[config.mk]
export PLATFORM = asap7
export DESIGN_NAME = modo_pratica_unidade_controle
export DESIGN_NICKNAME = d
export VERILOG_FILES = /design/src/rtl/modo_pratica_unidade_controle.sv
export SDC_FILE = /design/constraint.sdc
export NUM_CORES = 1
export LEC_CHECK = 0
export BUFFER_PORTS_ARGS = -buffer_cell BUFx3_ASAP7_75t_R
export CORE_ASPECT_RATIO = 1.1
export CORE_MARGIN = 1
export CORE_UTILIZATION = 42
export CORNER = TC
export DETAILED_ROUTE_END_ITERATION = 8
export HOLD_SLACK_MARGIN = 8.0
export PLACE_DENSITY = 0.79
export REMOVE_ABC_BUFFERS = 1
export SYNTH_ARGS = -nofsm -noshare
export SYNTH_HDL_FRONTEND = slang
export SYNTH_SLANG_ARGS = --single-unit
[constraint.sdc]
# times in ps, capacitances in fF
create_clock -name clock -period 380 [get_ports clock]
set_input_delay 19 -clock clock [delete_from_list [all_inputs] [get_ports clock]]
set_output_delay 19 -clock clock [all_outputs]
set_load 1 [all_outputs]
[src/rtl/modo_pratica_unidade_controle.sv]
// Moore control FSM for the practice-mode memory game: sequences the show/play phases and tracks errors and score.
// Outputs decode the registered state (no input-to-output path); tentativas/pontos update on entry into their states.
module modo_pratica_unidade_controle #(
  parameter int MAX_TENTATIVAS = 3,
  parameter int W_TENT         = 2,
  parameter int W_PONTOS       = 8
) (
  input  logic                clock,
  input  logic                reset,
  input  logic                iniciar,
  input  logic [1:0]          modo,
  input  logic                fimTF,
  input  logic                fimCR,
  input  logic                enderecoIgualRodada,
  input  logic                nota_feita,
  input  logic                nota_correta,
  input  logic                tempo_correto,
  input  logic                tempo_correto_baixo,
  input  logic                fimTempo,
  input  logic                tentar_dnv_rep,
  input  logic                tentar_dnv,
  input  logic                apresenta_ultima,
  output logic                zeraC,
  output logic                contaC,
  output logic                zeraTF,
  output logic                contaTF,
  output logic                zeraCR,
  output logic                contaCR,
  output logic                zeraTempo,
  output logic                contaTempo,
  output logic                zeraR,
  output logic                registraR,
  output logic                toca,
  output logic                leds_mem,
  output logic                vez_jogador,
  output logic                ganhou,
  output logic                perdeu,
  output logic                fim_jogo,
  output logic [W_TENT-1:0]   tentativas,
  output logic [W_PONTOS-1:0] pontos,
  output logic [4:0]          db_estado
);

  typedef enum logic [4:0] {
    INICIAL        = 5'h00,
    INICIALIZA     = 5'h01,
    INICIO_RODADA  = 5'h02,
    MOSTRA         = 5'h03,
    ESPERA_MOSTRA  = 5'h04,
    MOSTRA_PROXIMO = 5'h05,
    INICIO_NOTA    = 5'h06,
    ESPERA_NOTA    = 5'h07,
    COMPARA        = 5'h09,
    ACERTOU        = 5'h0A,
    PROXIMA_NOTA   = 5'h0B,
    APAGA_MOSTRA   = 5'h0D,
    PROXIMA_RODADA = 5'h13,
    ERROU          = 5'h14,
    TOCA_NOTA      = 5'h17,
    ESPERA_MOSTRA2 = 5'h18,
    FIM_JOGO       = 5'h1A
  } estado_t;

  localparam logic [W_TENT-1:0] MAX_T = W_TENT'(MAX_TENTATIVAS);

  estado_t    estado, proximo;
  logic [1:0] modo_reg;
  logic       esgotou;
  logic       entra;

  // Mode 3 behaves like strict mode, so bit 1 alone flags "strict".
  assign esgotou = modo_reg[1] | ((modo_reg == 2'd1) && (tentativas >= MAX_T));
  assign entra   = (proximo != estado);

  always_comb begin
    proximo = estado;
    case (estado)
      INICIAL:        if (iniciar) proximo = INICIALIZA;
      INICIALIZA:     proximo = INICIO_RODADA;
      INICIO_RODADA:  if (fimTF) proximo = MOSTRA;
      MOSTRA:         proximo = ESPERA_MOSTRA;
      ESPERA_MOSTRA:  if (tempo_correto_baixo)
                        proximo = enderecoIgualRodada ? INICIO_NOTA : APAGA_MOSTRA;
      APAGA_MOSTRA:   if (fimTF) proximo = MOSTRA_PROXIMO;
      MOSTRA_PROXIMO: proximo = MOSTRA;
      INICIO_NOTA:    proximo = ESPERA_NOTA;
      ESPERA_NOTA:    if (fimTempo) proximo = ERROU;
                      else if (nota_feita) proximo = TOCA_NOTA;
      TOCA_NOTA:      if (!nota_feita) proximo = COMPARA;
      COMPARA:        if (!nota_correta || !tempo_correto) proximo = ERROU;
                      else if (enderecoIgualRodada) proximo = fimCR ? ACERTOU : PROXIMA_RODADA;
                      else proximo = PROXIMA_NOTA;
      PROXIMA_NOTA:   proximo = ESPERA_NOTA;
      PROXIMA_RODADA: proximo = INICIO_RODADA;
      ERROU:          if (esgotou) proximo = FIM_JOGO;
                      else if (tentar_dnv_rep) proximo = INICIO_RODADA;
                      else if (tentar_dnv) proximo = INICIO_NOTA;
                      else if (apresenta_ultima) proximo = ESPERA_MOSTRA2;
      ESPERA_MOSTRA2: if (tempo_correto_baixo) proximo = ESPERA_NOTA;
      ACERTOU,
      FIM_JOGO:       if (iniciar) proximo = INICIALIZA;
      default:        proximo = INICIAL;
    endcase
  end

  // Counters act on the transition so ERROU already sees the updated error count.
  always_ff @(posedge clock or negedge reset) begin
    if (!reset) begin
      estado     <= INICIAL;
      modo_reg   <= 2'd0;
      tentativas <= '0;
      pontos     <= '0;
    end else begin
      estado <= proximo;
      if (estado == INICIALIZA) modo_reg <= modo;

      if (entra && (proximo == INICIALIZA || proximo == PROXIMA_RODADA))
        tentativas <= '0;
      else if (entra && proximo == ERROU && tentativas != '1)
        tentativas <= tentativas + 1'b1;

      if (entra && proximo == INICIALIZA)
        pontos <= '0;
      else if (entra && (proximo == PROXIMA_RODADA || proximo == ACERTOU) && pontos != '1)
        pontos <= pontos + 1'b1;
    end
  end

  assign zeraR       = (estado == INICIAL);
  assign zeraCR      = (estado == INICIALIZA);
  assign zeraC       = (estado == INICIO_NOTA) || (estado == INICIO_RODADA);
  assign zeraTempo   = (estado == PROXIMA_NOTA) || (estado == INICIO_NOTA) ||
                       (estado == INICIALIZA) || (estado == ERROU);
  assign zeraTF      = (estado == MOSTRA) || (estado == INICIALIZA) || (estado == INICIO_NOTA);
  assign contaTF     = (estado == APAGA_MOSTRA) || (estado == INICIO_RODADA);
  assign contaC      = (estado == MOSTRA_PROXIMO) || (estado == PROXIMA_NOTA);
  assign vez_jogador = (estado == ESPERA_NOTA);
  assign contaTempo  = vez_jogador;
  assign registraR   = (estado == TOCA_NOTA);
  assign contaCR     = (estado == PROXIMA_RODADA);
  assign ganhou      = (estado == ACERTOU);
  assign fim_jogo    = (estado == FIM_JOGO);
  assign perdeu      = (estado == ERROU) || fim_jogo;
  assign leds_mem    = (estado == ESPERA_MOSTRA) || (estado == ESPERA_MOSTRA2);
  assign toca        = leds_mem || registraR;
  assign db_estado   = estado;

endmodule

==> impl_metrics.ini, run 1 <==
[sta]
worst_pin_slew_ps = 76.53
rsz0062_at_grt = yes
fin_crit_sh = 1.090
setup_ws_ps = -34.17
fmax_mhz = 2414
clock_skew_ps = 5.334
tns_ps = -292.2
hold_viol = 0
post-route-min-period_ps = 414.2
finalSetupViolations = 10
slew_violations = 0
slew_headroom = 0.7608
fin_hold_ws_ps = 19.72

[placed_design]
hpwl_um = 539
gp_congestion = 0.5549
place_ws_ps = -48.66
port_buffers = 46
dp.cells = 375
dpl_cell_area_um2 = 35.52

[layout]
area_growth_pct = 45.44
drive_gt1_frac = 0.5208
final_area_um2 = 37.89
regMostFlops = pontos
final_util = 0.6278
largest_reg_flops = 8
fin_cells = 396
n_antenna_cell = 0
nNetsFinal = 353

[setup_path]
startpoint_type = register
path_max_fanout = 6
worstPathRequired_ps = 408
r2r-end = pontos[6]
endpoint_kind = register
r2r_start = db_estado[0]
worst_ep_arrival_time_ps = 442
crit_type = reg2reg
startpoint = db_estado[0]
r2r_cells = 9
rrSetupSlack_ps = -34
endpoint = pontos[6]

[yosys]
yosysMostFrequentCell = INVx1
synth_seq_cells = 17
syn_area_um2 = 26.05
synth-seq-area-share = 0.2473
synth_common_cells = INVx1 (26), DFFASRHQNx1 (17), BUFx2 (15)
synth_warnings = 1
synth.avg_cell_area_um2 = 0.1174
synth_top_area_frac = 0.2473
ys.flop_type = DFFASRHQNx1
synth_cell_type_count = 31
synth_cells = 222
async_flop_share = 1.000
yosys.area.top_type = DFFASRHQNx1
synth_top_cells_by_area = DFFASRHQNx1 (25%), OA211x2 (4.9%), OA21x2 (4.7%), OAI22x1 (4.5%), OAI21x1 (4.5%)

[pwr]
p_leak_nw = 37.04
total_power_uw = 656.9
peakVddDrop_v = 0.003573
power_density_nw_per_um2 = 17340

[clock_tree]
insertion_delay_ps = 46
numCtsBuffers = 3
cts.sinks = 17
htree_levels = 1
cts-root-buf = BUFx2
path_clk_slew_ps = 34
cts_tree = done
cts.path.max_buffers = 2

[global_routing]
grt_max_degree = 18
grt_pass1_wl_mm = 1.129
overflow = 0
grt_pass1_vias = 2454
grtUsageTotal = 0.08747

[route]
detail-route-antenna-nets = 0
routed_wl_um = 693
avgRoutedWirePerCell_um = 1.750
route.detailed.drc = 0
m4_length_um = 79
first_iter_violations = 49
viasPerCell = 6.611
routed-wl-m3_um = 367
num_vias = 2618
dr.pass1.iters = 4
wl_m2_um = 226

[flow_run]
cap_violations = 0

[floorplan]
start_util = 0.4316
die-height_um = 10.26
die_area_um2 = 97.56
core_area_um2 = 60.36
std_cell_rows = 30
die_w_um = 9.509
io_pins = 47

[status]
status = finished with violations
violations = negative setup slack

[min_path]
hold_class = in2async
-- cell type report --
type / count / area [µm²]
fill: 324 / 22.47
multi-input combinational: 154 / 16.65
timing repair buffer: 116 / 10.53
sequential: 17 / 6.444
tap: 60 / 1.750
inverter: 28 / 1.356
tie: 17 / 0.7436
clock buffer: 4 / 0.4228
-- per-layer routing --
metal	vias up	GRT usage	part of all wire
M7	-	0	0
M6	0	0	0
M5	0	0.02242	0.027
M4	30	0.01786	0.11
M3	205	0.1914	0.53
M2	1382	0.1896	0.33
M1	1001	-	-
-- cells in the final DEF (no fill, tap or decap), types with 8 or more instances in the layout --
master       Yosys  layout
BUFx3            3     102
INVx1           26      23
DFFASRHQNx1     17      17
TIEHIx1          1      17
AND3x1          13      13
OR3x1           12      12
OA21x2          12      12
AO21x1          11      11
OA211x2         11      11
AND2x2          10      10
OAI21x1         10      10
BUFx2           15       9
AND4x1           8       8
OAI22x1          8       8
BUFx6f           5       8
-- where the power goes --
group | internal (mW) | leakage, nW | switching, mW
registers | 0.0826 | 2.85 | 0.0245
logic | 0.274 | 33.7 | 0.239
clock network | 0.0192 | 0.512 | 0.0176
-- worst min-delay path by stage --
stage | to | slack, ps | cells past startpoint
after floorplan | db_estado[0] | -2 | 0
after global placement | pontos[4] | 23 | 1
after detailed placement | pontos[4] | 24 | 1
after CTS | pontos[4] | 21 | 4
after global routing | pontos[4] | 20 | 4
final | pontos[4] | 20 | 4
-- kinds of logic after synthesis --
family,synth area share
simple gates,0.3330
compound gates,0.2496
buf+inv,0.1304
flops,0.2473
xor+xnor,0.03805
other cells,0.001679
-- repair_timing --
action / CTS / global route
setup endpoints to repair: 10 / 10
hold buffers: 5 / 0
resized for setup: 8 / 2
setup buffers: 9 / 1
gates cloned: 2 / 0
hold endpoints to repair: 18 / 0
pin swaps: 19 / 10
-- critical path: stages, from the launching register on --
cell         delay (ps)
DFFASRHQNx1          74
BUFx6f               28
AND2x2               21
AO32x1               33
OA211x2              37
OR5x1                53
XNOR2x1              29
OR5x2                64
OA211x2              45
OAI22x1              13
Note: power is estimated with default switching activity, not from simulation.
==> run 2, diff against run 1 <==
- REMOVE_ABC_BUFFERS: 1 -> unset
==> impl_metrics.ini, run 2 (synthesized netlist as in run 1, its figures left out) <==
[status]
status = finished with violations
violations = negative setup slack

[sta]
rsz0062_at_grt = yes
hold_viol = 0
setup_ws_ps = -31.65
fin_crit_sh = 1.083
finalSetupViolations = 10
clock_skew_ps = 3.260
slew_headroom = 0.7739
fmax_mhz = 2429
slew_violations = 0
worst_pin_slew_ps = 72.34
post-route-min-period_ps = 411.6

[route]
first_iter_violations = 35
num_vias = 2596
dr.pass1.iters = 4
detail-route-antenna-nets = 0
avgRoutedWirePerCell_um = 1.735
viasPerCell = 6.606
routed_wl_um = 682
route.detailed.drc = 0

[placed_design]
hpwl_um = 529
place_ws_ps = -47.96
port_buffers = 46
dp.cells = 375
gp_congestion = 0.5841

[setup_path]
path_max_fanout = 5
worstPathCellList = BUFx3, XNOR2x2, AO32x1, NAND2x1, AND4x2, XNOR2x2, OR5x2, OA211x2, OAI22x1
startpoint_type = register
worst_ep_arrival_time_ps = 438
endpoint_kind = register
worstPathRequired_ps = 406
crit_type = reg2reg
cp_slowest_stage_delay_ps = 79
crit_slowest_cell = DFFASRHQNx1
cp_common_cell = XNOR2x2

[flow_run]
cap_violations = 0

[clock_tree]
path_clk_slew_ps = 29
cts.sinks = 17
insertion_delay_ps = 44
htree_levels = 1
cts.path.max_buffers = 2
cts_tree = done
cts-root-buf = BUFx2
numCtsBuffers = 3

[layout]
fin_cells = 393
layout_commonest_cell = BUFx3
largest_reg_flops = 8
mostFrequentLayoutCells = BUFx3 (96), INVx1 (26), DFFASRHQNx1 (17), TIEHIx1 (17), AND3x1 (13)
nNetsFinal = 350
area_growth_pct = 43.65
regMostFlops = pontos
n_antenna_cell = 0
drive_gt1_frac = 0.5015

[floorplan]
die-height_um = 10.26
std_cell_rows = 30
start_util = 0.4316
die_w_um = 9.509
die_area_um2 = 97.56
io_pins = 47
core_area_um2 = 60.36

[global_routing]
grt_pass1_wl_mm = 1.093
grt_pass1_vias = 2472
overflow = 0
grtUsageTotal = 0.08448
grt_max_degree = 18

[pwr]
power_density_nw_per_um2 = 17380
share_comb_of_total_power = 0.800
seqPwrFrac = 0.159
clkPwrFrac = 0.042
swShare = 0.4284
p_leak_nw = 36.57
peakVddDrop_v = 0.004005
total_power_uw = 650.5
p_sw_uw = 278.7
internal-power_uw = 371.8

[min_path]
hold_class = in2async
-- run 2: cell types whose count changed in the layout (fill, tap and decap cells not counted), sizes merged --
| cell | change |
|---|---|
| BUF | -3 |
-- run 2: final timing paths --
| kind | from | end | slack (ps) | cells after the start |
|---|---|---|---|---|
| max | db_estado[3] | pontos[1] | -32 | 9 |
| min | reset | tentativas[0] | 22 | 4 |
| max reg2reg | db_estado[3] | pontos[1] | -32 | 9 |
| min reg2reg | pontos[5] | pontos[5] | 60 | 1 |
| max in group asynchronous | reset | pontos[7] | 336 | 4 |
| min in group clock | modo[1] | modo_reg[1] | 24 | 4 |
-- run 2: repair_timing --
item / 4_1_cts / 5_1_grt
endpoints found under the hold margin: 18 / 0
gates cloned: 1 / 0
setup buffers: 6 / 2
resized for setup: 2 / 6
pin swaps: 7 / 8
endpoints found under the setup margin: 10 / 10
hold buffers: 5 / 0
-- run 2: routing by layer --
metal,GRT usage,up-vias,routed length [µm]
M7,0,-,0
M1,-,994,-
M2,0.1780,1383,222
M3,0.1889,194,362
M6,0,0,0
M5,0.01650,0,17
M4,0.02253,25,80
-- run 2: cell type report --
cell class                      count  area (µm²)
Sequential cell                    17       6.444
Clock buffer                        4      0.2916
Tap cell                           60       1.750
Multi-Input combinational cell    154       16.43
Fill cell                         334       22.93
Tie cell                           17      0.7436
Inverter                           28       1.312
Timing Repair Buffer              113       10.45
-- run 2: power groups by stage --
stage,clock network [mW],registers (mW),logic (mW)
2_1_floorplan,0,0.108,0.319
3_3_place_gp,0,0.104,0.474
3_5_place_dp,0,0.105,0.478
4_1_cts,0.0270,0.103,0.508
5_1_grt,0.0286,0.105,0.539
6_report,0.0270,0.103,0.520
-- run 2: metrics by stage --
stage	TNS, ps	hold WS, ps	util	area, µm²
finish	-246.8	22.06	0.6200	37.43
global route	-307.1	22.96	0.6200	37.43
CTS	-223.2	22.96	0.6133	37.02
detailed placement	-402.2	23.29	0.5896	35.59
global placement	-354.3	22.97	0.5896	35.59
floorplan	-306.4	-2.163	-	26.80
-- run 2: critical path, delay by kind of cell (launching register included) --
family	cells	cell delay, ps
AND/OR/NAND/NOR	3	115
XOR/XNOR	2	75
flip-flops	1	79
AO/OA/AOI/OAI	3	89
buffers and inverters	1	34
==> run 3, diff against run 2 <==
- CTS_BUF_LIST: unset -> BUFx16f_ASAP7_75t_R
==> impl_metrics.ini, run 3 (synthesized netlist as in run 1, its figures left out) <==
[floorplan]
std_cell_rows = 30
die-height_um = 10.26
core_area_um2 = 60.36
die_area_um2 = 97.56
start_util = 0.4316
die_w_um = 9.509
io_pins = 47

[clock_tree]
cts.sinks = 17
htree_levels = 1
cts.path.max_buffers = 2
path_clk_slew_ps = 10
cts-root-buf = BUFx16f
cts_tree = done
insertion_delay_ps = 36
numCtsBuffers = 3

[status]
status = finished with violations
violations = negative setup slack

[sta]
slew_headroom = 0.7677
tns_ps = -249.1
post-route-min-period_ps = 410.2
fmax_mhz = 2438
slew_violations = 0
rsz0062_at_grt = yes
clock_skew_ps = 1.842
finalSetupViolations = 10
fin_crit_sh = 1.079
fin_hold_ws_ps = 21.76
setup_ws_ps = -30.20
hold_viol = 0
worst_pin_slew_ps = 74.34

[route]
avgRoutedWirePerCell_um = 1.734
dr.pass1.iters = 4
viasPerCell = 6.561
detail-route-antenna-nets = 0
route.detailed.drc = 0
routed_wl_um = 671
first_iter_violations = 48
num_vias = 2539

[setup_path]
worstPathRequired_ps = 397
startpoint_type = register
crit_slowest_cell = DFFASRHQNx1
r2r_cells = 10
worstPathCellList = INVx1, OR5x1, OR4x1, OA211x2, AND4x2, XNOR2x2, OR5x1, BUFx6f, NAND2x1, AO21x1
endpoint_kind = register
cp_slowest_stage_delay_ps = 63
crit_type = reg2reg
path_max_fanout = 4
worstPathBufferInverterCount = 2
path_delay_family = simple AND/OR/NAND/NOR gates
cp_common_cell = OR5x1
worst_ep_arrival_time_ps = 427
rrSetupSlack_ps = -30
r2r-end = tentativas[0]
r2r_start = db_estado[1]

[pwr]
p_leak_nw = 36.81
peakVddDrop_v = 0.003906
internal-power_uw = 408.2
seqPwrFrac = 0.151
p_sw_uw = 279.6
share_comb_of_total_power = 0.738
power_density_nw_per_um2 = 18360
swShare = 0.4065
clkPwrFrac = 0.111

[global_routing]
grtUsageTotal = 0.08419
overflow = 0
grt_max_degree = 18
grt_pass1_vias = 2442
grt_pass1_wl_mm = 1.086

[layout]
nNetsFinal = 344
multi_input_area_um2 = 16.39
area_growth_pct = 43.76
layout_commonest_cell = BUFx3
drive_gt1_frac = 0.4893
mostFrequentLayoutCells = BUFx3 (95), INVx1 (27), DFFASRHQNx1 (17), TIEHIx1 (17)
final-seq-area_um2 = 6.444
regMostFlops = pontos
largest_reg_flops = 8
final_area_um2 = 37.46
fill_cells = 328
n_antenna_cell = 0

[placed_design]
dpl_cell_area_um2 = 35.59
place_ws_ps = -47.96
gp_congestion = 0.5841
hpwl_um = 529
port_buffers = 46

[min_path]
hold_class = in2async

[flow_run]
cap_violations = 0
-- run 3: cell count changes in the layout (fill, tap and decap cells not counted), sizes merged --
cell,delta
BUF,-7
INV,+1
-- run 3: worst reg2reg max path, stage delays in order, from the launching register on --
cell and delay, ps:
DFFASRHQNx1 63, INVx1 24, OR5x1 56, OR4x1 36, OA211x2 37, AND4x2 20, XNOR2x2 28, OR5x1 62
BUFx6f 28, NAND2x1 14, AO21x1 21
-- run 3: power groups by stage --
stage,clock network [mW],registers [mW],logic [mW]
2_1_floorplan,0,0.108,0.319
3_3_place_gp,0,0.104,0.474
3_5_place_dp,0,0.105,0.478
4_1_cts,0.0766,0.104,0.504
5_1_grt,0.0789,0.106,0.527
6_report,0.0763,0.104,0.508
-- run 3: area by class of cell --
cell class | count | share of cell area
Sequential cell | 17 | 0.1721
Tie cell | 17 | 0.01985
Multi-Input combinational cell | 154 | 0.4375
Clock inverter | 1 | 0.001168
Inverter | 28 | 0.03503
Timing Repair Buffer | 107 | 0.2620
Tap cell | 60 | 0.04671
Clock buffer | 3 | 0.02569
-- run 3: repair_timing --
| item | 4_1_cts | 5_1_grt |
|---|---|---|
| endpoints found under the setup margin | 10 | 10 |
| setup buffers | 4 | 0 |
| hold buffers | 3 | 0 |
| cloned | 1 | 0 |
| pin swaps | 3 | 2 |
| endpoints found under the hold margin | 18 | 0 |
| resized for setup | 3 | 1 |
-- run 3: how the worst max path moves through the flow --
stage | to | startpoint | slack, ps | cells after the start
6_report | tentativas[0] | db_estado[1] | -30 | 10
3_5_place_dp | pontos[2] | db_estado[1] | -48 | 9
3_3_place_gp | pontos[4] | db_estado[1] | -43 | 9
4_1_cts | tentativas[0] | db_estado[1] | -26 | 10
5_1_grt | tentativas[0] | db_estado[1] | -38 | 10
2_1_floorplan | pontos[6] | db_estado[0] | -42 | 11
-- run 3: through the flow --
stage	cells	power [mW]	util
after floorplan	238	0.4276	-
after global placement	375	0.5775	0.5896
after detailed placement	375	0.5829	0.5896
after CTS	387	0.6849	0.6203
after global routing	387	0.7110	0.6205
final	387	0.6878	0.6205
-- run 3: routing by layer --
metal  up-vias  routed length (µm)  GRT usage
M1         982                   -          -
M2        1344                 222     0.1777
M3         191                 352     0.1871
M4          22                  77    0.01998
M5           0                  18    0.02030
M6           0                   0          0
M7           -                   0          0
